### config.mk
export PLATFORM = ihp-sg13g2
export DESIGN_NAME = execute_completion_monitor
export DESIGN_NICKNAME = d
export VERILOG_FILES = /design/src/rtl/execute_completion_monitor.sv
export SDC_FILE = /design/constraint.sdc
export NUM_CORES = 2
export LEC_CHECK = 0
export BUFFER_PORTS_ARGS = -buffer_cell sg13g2_buf_1
export CAP_MARGIN = 20
export CORE_AREA = 24 24 481 484
export CTS_CLUSTER_SIZE = 8
export DETAILED_ROUTE_END_ITERATION = 6
export DIE_AREA = 0 0 505 508
export PLACE_DENSITY = 0.42
export SLEW_MARGIN = 20
export SYNTH_ARGS = -nofsm -noshare
export SYNTH_HDL_FRONTEND = slang
export SYNTH_SLANG_ARGS = --single-unit
### constraint.sdc
create_clock -name clock -period 5.7 [get_ports clock]
set_input_delay 1.14 -clock clock [delete_from_list [all_inputs] [get_ports clock]]
set_output_delay 1.14 -clock clock [all_outputs]
set_load 0.02 [all_outputs]
### src/rtl/execute_completion_monitor.sv
// Completion checker beside the execute stage: tracks issued tags against per-instruction deadlines.
// Define EXEC_MON_SQUASH_EN to let squash_valid/squash_mask drop mispredicted entries without error.
module execute_completion_monitor #(
    parameter int N        = 3,
    parameter int NUM_CH   = 4,
    parameter int DEPTH    = 16,
    parameter int MAX_LAT  = 8,
    parameter int TAG_W    = 6,
    parameter int BM_W     = 4,
    localparam int DL_W    = $clog2(MAX_LAT + 1),
    localparam int CNT_W   = $clog2(DEPTH + 1)
) (
    input  logic                          clock,
    input  logic                          reset,
    input  logic [NUM_CH-1:0]             issue_valid,
    input  logic [NUM_CH-1:0][TAG_W-1:0]  issue_tag,
    input  logic [NUM_CH-1:0][DL_W-1:0]   issue_deadline,
    input  logic [NUM_CH-1:0][BM_W-1:0]   issue_bmask,
    input  logic [N-1:0]                  cdb_valid,
    input  logic [N-1:0][TAG_W-1:0]       cdb_tag,
    input  logic                          resolve_valid,
    input  logic [BM_W-1:0]               resolve_mask,
    input  logic                          squash_valid,
    input  logic [BM_W-1:0]               squash_mask,
    output logic                          err_timeout,
    output logic                          err_spurious,
    output logic                          err_dup,
    output logic                          err_overflow,
    output logic [2:0]                    first_err_code,
    output logic [TAG_W-1:0]              first_err_tag,
    output logic [CNT_W-1:0]              outstanding_cnt,
    output logic [31:0]                   completed_cnt
);
    localparam int AGE_W = $clog2(MAX_LAT + 2);
    localparam logic [AGE_W-1:0] AGE_SAT = AGE_W'(MAX_LAT + 1);

    logic [DEPTH-1:0]             ent_vld, nxt_vld;
    logic [DEPTH-1:0][TAG_W-1:0]  ent_tag, nxt_tag;
    logic [DEPTH-1:0][AGE_W-1:0]  ent_age, nxt_age;
    logic [DEPTH-1:0][AGE_W-1:0]  ent_dl,  nxt_dl;
    logic [DEPTH-1:0][BM_W-1:0]   ent_bm,  nxt_bm;

    logic [BM_W-1:0]   sq_m, rs_m;
    logic [NUM_CH-1:0] iss_live, iss_hit, iss_dup, iss_tmo, iss_ovf;
    logic [N-1:0]      lane_hit, lane_spur;
    logic [DEPTH-1:0]  ent_hit, ent_sq, ent_tmo, taken;
    logic [2:0]        det_code;
    logic [TAG_W-1:0]  det_tag;
    logic [CNT_W-1:0]  nxt_cnt;
    logic [31:0]       n_match;

`ifdef EXEC_MON_SQUASH_EN
    assign sq_m = squash_valid ? squash_mask : '0;
`else
    logic unused_squash;
    assign unused_squash = ^{squash_valid, squash_mask};
    assign sq_m = '0;
`endif
    assign rs_m = resolve_valid ? resolve_mask : '0;

    always_comb begin
        logic [AGE_W-1:0] age_inc;
        logic             found;
        age_inc  = '0;
        found    = 1'b0;
        iss_live = '0;
        iss_hit  = '0;
        iss_dup  = '0;
        iss_tmo  = '0;
        iss_ovf  = '0;
        lane_hit = '0;
        ent_hit  = '0;
        ent_sq   = '0;
        ent_tmo  = '0;
        taken    = '0;
        nxt_vld  = ent_vld;
        nxt_tag  = ent_tag;
        nxt_age  = ent_age;
        nxt_dl   = ent_dl;
        nxt_bm   = ent_bm;

        for (int c = 0; c < NUM_CH; c++)
            iss_live[c] = issue_valid[c] && ((issue_bmask[c] & sq_m) == '0);

        for (int l = 0; l < N; l++) begin
            if (cdb_valid[l]) begin
                for (int e = 0; e < DEPTH; e++)
                    if (ent_vld[e] && ent_tag[e] == cdb_tag[l]) begin
                        ent_hit[e]  = 1'b1;
                        lane_hit[l] = 1'b1;
                    end
                for (int c = 0; c < NUM_CH; c++)
                    if (iss_live[c] && issue_tag[c] == cdb_tag[l]) begin
                        iss_hit[c]  = 1'b1;
                        lane_hit[l] = 1'b1;
                    end
            end
        end
        lane_spur = cdb_valid & ~lane_hit;

        for (int c = 0; c < NUM_CH; c++) begin
            if (iss_live[c]) begin
                for (int e = 0; e < DEPTH; e++)
                    if (ent_vld[e] && ent_tag[e] == issue_tag[c]) iss_dup[c] = 1'b1;
                for (int k = 0; k < c; k++)
                    if (iss_live[k] && issue_tag[k] == issue_tag[c]) iss_dup[c] = 1'b1;
            end
        end

        // age_inc is the age during this cycle; deadline d allows completion up to d cycles after issue
        for (int e = 0; e < DEPTH; e++) begin
            age_inc    = (ent_age[e] == AGE_SAT) ? AGE_SAT : ent_age[e] + AGE_W'(1);
            ent_sq[e]  = ent_vld[e] && !ent_hit[e] && ((ent_bm[e] & sq_m) != '0);
            ent_tmo[e] = ent_vld[e] && !ent_hit[e] && !ent_sq[e] && (age_inc > ent_dl[e]);
            nxt_vld[e] = ent_vld[e] && !ent_hit[e] && !ent_sq[e] && !ent_tmo[e];
            nxt_age[e] = age_inc;
            nxt_bm[e]  = ent_bm[e] & ~rs_m;
        end

        // Only slots free at the start of the cycle are candidates
        for (int c = 0; c < NUM_CH; c++) begin
            if (iss_live[c] && !iss_dup[c] && !iss_hit[c]) begin
                if (issue_deadline[c] == '0) begin
                    iss_tmo[c] = 1'b1;
                end else begin
                    found = 1'b0;
                    for (int e = 0; e < DEPTH; e++)
                        if (!found && !ent_vld[e] && !taken[e]) begin
                            found      = 1'b1;
                            taken[e]   = 1'b1;
                            nxt_vld[e] = 1'b1;
                            nxt_tag[e] = issue_tag[c];
                            nxt_age[e] = '0;
                            nxt_dl[e]  = AGE_W'(issue_deadline[c]);
                            nxt_bm[e]  = issue_bmask[c] & ~rs_m;
                        end
                    iss_ovf[c] = !found;
                end
            end
        end

        // Scan high code/index first so the lowest code, then lowest index, is written last
        det_code = '0;
        det_tag  = '0;
        for (int c = NUM_CH-1; c >= 0; c--)
            if (iss_ovf[c]) begin det_code = 3'd4; det_tag = issue_tag[c]; end
        for (int c = NUM_CH-1; c >= 0; c--)
            if (iss_dup[c]) begin det_code = 3'd3; det_tag = issue_tag[c]; end
        for (int l = N-1; l >= 0; l--)
            if (lane_spur[l]) begin det_code = 3'd2; det_tag = cdb_tag[l]; end
        for (int c = NUM_CH-1; c >= 0; c--)
            if (iss_tmo[c]) begin det_code = 3'd1; det_tag = issue_tag[c]; end
        for (int e = DEPTH-1; e >= 0; e--)
            if (ent_tmo[e]) begin det_code = 3'd1; det_tag = ent_tag[e]; end

        nxt_cnt = '0;
        for (int e = 0; e < DEPTH; e++) nxt_cnt = nxt_cnt + CNT_W'(nxt_vld[e]);
        n_match = '0;
        for (int l = 0; l < N; l++) n_match = n_match + 32'(lane_hit[l]);
    end

    always_ff @(posedge clock) begin
        if (reset) begin
            ent_vld         <= '0;
            ent_tag         <= '0;
            ent_age         <= '0;
            ent_dl          <= '0;
            ent_bm          <= '0;
            err_timeout     <= 1'b0;
            err_spurious    <= 1'b0;
            err_dup         <= 1'b0;
            err_overflow    <= 1'b0;
            first_err_code  <= '0;
            first_err_tag   <= '0;
            outstanding_cnt <= '0;
            completed_cnt   <= '0;
        end else begin
            ent_vld         <= nxt_vld;
            ent_tag         <= nxt_tag;
            ent_age         <= nxt_age;
            ent_dl          <= nxt_dl;
            ent_bm          <= nxt_bm;
            err_timeout     <= err_timeout | (|iss_tmo) | (|ent_tmo);
            err_spurious    <= err_spurious | (|lane_spur);
            err_dup         <= err_dup | (|iss_dup);
            err_overflow    <= err_overflow | (|iss_ovf);
            if (first_err_code == '0 && det_code != '0) begin
                first_err_code <= det_code;
                first_err_tag  <= det_tag;
            end
            outstanding_cnt <= nxt_cnt;
            completed_cnt   <= completed_cnt + n_match;
        end
    end
endmodule

# Word-level counts from Yosys, hierarchy flattened
# Cells that the tools add are included.
# totals
ff_bits	290
inputBits	93
out_inout_bits	50
elab_cells	1563
# classes
n_reduce_logical	474
eq_ne	146
addsub	34
mux	829
n_bitwise	7
n_lt_le_gt_ge	16
# ops
operator	n
two-way mux 64 bit	16
== test 6 bit	130
two-way mux 96 bit	8
two-way mux 4 bit	147
two-way mux 6 bit	95
two-way mux 1 bit	515
logical AND 1 bit	295
two-way mux 16 bit	17
logical NOT 1 bit	168
two-way mux 3 bit	31
adder 4 x 1 -> 4 bit, second input constant	16
== test 4 bit, second input constant	16
greater-than comparator 4 bit	16
adder 5 x 1 -> 5 bit	11
adder 32 x 3 -> 32 bit	1
logical NOT 4 bit	4
OR reduction 16 bit	1
OR reduction 4 bit	3
adder 2 x 1 -> 3 bit	2
adder 4 x 1 -> 5 bit	1
bitwise OR 1 bit	5
adder 1 x 1 -> 2 bit	2
adder 3 x 1 -> 4 bit	1
bitwise AND 3 bit	1
4 further kinds	4

# Longest topological paths before layout
# logic_depth
depth_word	419
ltp_mapped	36
ltp_nobuf	21

# Worst setup path before layout
# No wires, ideal clock.
# synth_timing
path_kind	input -> register
from	input port issue_tag[5] (netlist bit)
to	register outstanding_cnt[3]
stages	36
n_path_buf	15
setup_slack_ps	714
setup_time_ps	120
required_time_ps	5580
arrival_time_ps	4867
cell_sequence	buf_8 -> buf_16 -> xor2_1 -> nor4_1 -> a22oi_1 -> and4_1 -> buf_4 -> nand4_1 -> buf_4 -> nor3_2 -> buf_8 -> o21ai_1 -> buf_4 -> o21ai_1 -> buf_8 -> nand4_1 -> buf_4 -> a221oi_1 -> buf_8 -> nand4_1 -> buf_4 -> and2_1 -> buf_2 -> and4_1 -> buf_2 -> or4_1 -> buf_8 -> mux2_1 -> buf_2 -> and4_1 -> buf_2 -> or2_1 -> a221oi_1 -> nor4_2 -> nand3b_1 -> and4_1
# synth_between
elab_chain_len	129
word_cells_on_any_way	517
classes_between	add/sub: 15; eq/ne: 22; mux: 259; reduce/logical: 221
# synth_rtl
element	line_no	source
from (decl)	16	input logic [NUM_CH-1:0][TAG_W-1:0] issue_tag,
== test 6 bit	104	if (ent_vld[e] && ent_tag[e] == issue_tag[c]) iss_dup[c] = 1'b1;
logical AND 1 bit	104	
two-way mux 1 bit (16 in a row)	104	
two-way mux 1 bit	102	if (iss_live[c]) begin
logical NOT 1 bit	122	if (iss_live[c] && !iss_dup[c] && !iss_hit[c]) begin
logical AND 1 bit (2 in a row)	122	
two-way mux 16 bit	122	
logical NOT 1 bit	128	if (!found && !ent_vld[e] && !taken[e]) begin
[97 not listed]	-	
two-way mux 1 bit / two-way mux 16 bit (equally long branches)	122, 123	
logical NOT 1 bit / two-way mux 16 bit (equally long branches)	128, 122	
logical AND 1 bit / logical NOT 1 bit (equally long branches)	128	
logical AND 1 bit	128	
two-way mux 1 bit	128	
two-way mux 16 bit	123	if (issue_deadline[c] == '0) begin
two-way mux 16 bit (*)	122	
adder 5 x 1 -> 5 bit (*)	157	for (int e = 0; e < DEPTH; e++) nxt_cnt = nxt_cnt + CNT_W'(nxt_vld[e]);
to (signal assigned)	191	outstanding_cnt <= nxt_cnt;
to (decl)	31	output logic [CNT_W-1:0] outstanding_cnt,
# Mark *: on every way between the ends. The rest lies on a longest branch, timed or not. The select of a mux whose other input is x is not followed.
# A chain may end at the register's enable or synchronous reset.

# Final worst setup path
# Same ends and word-level chain as after synthesis.

==> run summary <==
I/O pins = 143
Final antenna-violating net count = 0
Register share of total power = 44.3%
Clk pin slew, worst setup/hold paths = 0.03 ns
Metal3 WL = 113,800 um
Multi-input gate area = 39,060 sq um
Sink Count = 290
Total gr overflow = 0
Post-Layout Cell Count = 5,523
Synth Instances = 4,795
Metal4 routed WL = 20,630 um
Placed cells = 5,469
Port bufs = 116
Switching share of power = 28.95%
Post-route DRC = 0
Type of destination of the critical path = register
Setup violation total in the final timing report = 0
CP bufs+invs = 8
1st-iter DRT viols = 3,516
Via density = 6.880
Drt first pass iters = 5
Initial Util = 29.84%
Final #Nets = 5,611
First-pass GRT wire length = 330,700 um
Clock power share = 28.2%
Initial antenna violation count = 1
Ys Warns = 1
Final worst-path cycle share = 95.69%
Worst VDD drop = 2.485 mV
Critical Path Start Type = input pin
Hold buffers post-CTS = 0
Setup Skew = 0.01744 ns
CTS tree = built
Max-fanout violation count = 0
Metal2 wire length = 107,900 um
Crit Path Class = input pin to register
Clk root buf = buf_16
Worst-case clock buffer depth = 3
Area of the mapped netlist = 62,380 sq um
Worst EP arrival = 5.63 ns
Pin count of the biggest net entering global routing = 9
P_sw = 2.009 mW
Synthesized flop and latch total = 290
P&R area growth vs syn = 9.515%
Tmin final = 5.455 ns
RSZ-0062 raised after global routing = false
Final Hold Vio Count = 0
CP max stage cell = and4_2
R2r setup slk = 0.79 ns
Cell Pwr Density = 101.6 nW/um^2
Die Y = 508 um
Cell variety after synth = 38
GRT Util Overall = 11.90%
Core Box Area = 209,000 sq um
Layout cell share with drive strength beyond 1 = 4.908%
Max Cap Viol = 0
WL per Instance = 44.13 um
Util after Layout = 32.68%
Outcome = finished clean
Crit-path max cell delay = 0.29 ns
Max frequency = 0.1833 GHz
CP most frequent cell = and4_1
Crit path max fanout = 8
Via count = 38.00k
Worst-Margin Slew = 1.276 ns
Required time of the critical path = 5.88 ns
HPWL after DPL = 202,100 um
Routability cong. = 0.5710
CTS H-tree lvls = 3
Hold WC Path Type = register to register
Worst skew pair latency = 0.31 ns
Relative slew slack = 49.10%
Slew Limit Fails = 0
Power Internal = 4.921 mW
Row cnt = 121
Crit path max-delay family = simple AND/OR/NAND/NOR gates
Syn_area_per_cell = 13.01 sq um
Combinational power share = 27.5%
Sequential-to-total area share from yosys stat = 22.78%
Number of global-route vias before repair = 36.35k
N_taps = 0
Leakage = 8998 nW
FF/Latch Area = 14,210 sq um
Die footprint = 256,500 sq um
DIE WIDTH = 505 um
CTS Buf Count = 46
# fillers = 14.36k
Post-Route WL = 243,800 um
-- through the flow --
step                worst slack (ns)  power (mW)  hold slack [ns]  area [sq um]  TNS [ns]
finish                        0.2455       6.939           0.2890         68310         0
CTS                           0.1225       6.944           0.2960         68240         0
floorplan                     0.7136       4.326           0.2711         64470         0
global placement             -0.2376       4.966           0.2819         66000    -1.512
detailed placement           -0.2281       4.965           0.2825         66000    -1.357
global route                 0.03431       7.232           0.3070         68310         0
-- layout by cell type, fill, tap and decap left out, types with 51 or more instances in the layout --
cell type,n
a22oi_1,194
nor4_1,145
dfrbpq_1,290
a21oi_1,285
inv_1,180
nand4_1,71
o21ai_1,307
buf_16,53
buf_8,64
a221oi_1,215
a21o_1,51
tiehi,290
and2_1,147
nand3_1,139
buf_1,933
xnor2_1,155
buf_2,78
xor2_1,707
nand2b_1,95
nand2_1,372
nor2_1,277
nor3_1,186
-- synthesized netlist by cell type --
cell	instances	share of area, %
a21oi_1	285	4.1
xor2_1	707	16
nand3_1	139	2.0
nor2_2	2	0.035
nor4_1	148	2.6
nor4_2	9	0.31
buf_16	14	1.0
nor2b_1	43	0.63
inv_1	180	1.6
nand3b_1	29	0.59
dfrbpq_1	290	23
or3_1	15	0.31
nand2_2	2	0.035
and4_1	29	0.67
buf_2	103	1.5
or4_1	12	0.28
a21oi_2	3	0.070
a221oi_1	215	5.0
and3_1	20	0.41
tiehi	1	0.012
a21o_1	51	1.0
nor3_2	8	0.21
and3_2	1	0.020
nand4_1	71	1.2
xnor2_1	155	3.6
nor2_1	277	3.2
mux2_1	20	0.58
a22oi_1	194	3.4
nor3_1	186	2.7
buf_8	53	2.0
o21ai_1	307	4.5
nand2b_1	95	1.4
buf_1	384	4.5
inv_2	8	0.093
nand2_1	373	4.3
buf_4	172	4.0
or2_1	47	0.68
and2_1	147	2.1
-- final timing paths --
check / start / end / cells past startpoint
worst min register to register: err_spurious$_SDFF_PP0_ / err_spurious$_SDFF_PP0_ / 2
worst max register to register: ent_tag[82]$_SDFF_PP0_ / outstanding_cnt[3]$_SDFF_PP0_ / 29
worst min-delay path: err_spurious$_SDFF_PP0_ / err_spurious$_SDFF_PP0_ / 2
worst max-delay path: issue_tag[5] / outstanding_cnt[3]$_SDFF_PP0_ / 29
-- per-layer routing --
layer	track usage, %	share of wire, %	vias to the layer above
Metal5	0.1568	0.57	-
Metal4	1.666	8.5	85
Metal2	26.33	44	18270
Metal3	20.14	47	1964
Metal1	-	-	17680
-- registers in the layout (all words and copies together) (netlist names) --
signal,flops
ent_age,64
ent_vld,16
ent_dl,64
first_err_code,3
ent_tag,96
err_overflow,1
completed_cnt,32
err_timeout,1
err_dup,1
first_err_tag,6
err_spurious,1
outstanding_cnt,5
-- kinds of logic after synthesis --
| group | synth area share [%] |
|---|---|
| buf+inv | 14.66 |
| other cells | 0.01164 |
| compound gates | 18.10 |
| flops | 22.78 |
| simple gates | 23.81 |
| mux | 0.5818 |
| xor+xnor | 20.06 |
-- final cells by class --
class / instances / share of cell area, %
multi-input cells: 3590 / 57.18
flip-flops and latches: 290 / 20.80
repair buffers: 1112 / 14.12
clock inverters: 3 / 0.03187
clock buffers: 49 / 3.254
tie cells: 290 / 3.081
diodes: 1 / 0.007968
inverters: 188 / 1.519
-- tightest hold or removal path, cell delays in order (launching register included) --
cell	delay (ns)
dfrbpq_1	0.17
inv_1	0.03
a21oi_1	0.05
-- what timing repair did --
| item | in CTS | in global routing |
|---|---|---|
| hold endpoints to repair | 0 | 0 |
| setup buffers | 0 | 1 |
| endpoints found under the setup margin | 0 | 10 |
| resized for setup | 0 | 9 |
-- power groups by stage --
stage / registers, mW / clock network [mW] / logic, mW
final: 3.07 / 1.96 / 1.91
after global routing: 3.08 / 2.08 / 2.07
after CTS: 3.07 / 1.99 / 1.88
after detailed placement: 3.09 / 0 / 1.87
after global placement: 3.09 / 0 / 1.87
after floorplan: 3.01 / 0 / 1.31
No activity file was read; power rests on OpenSTA's default activity.
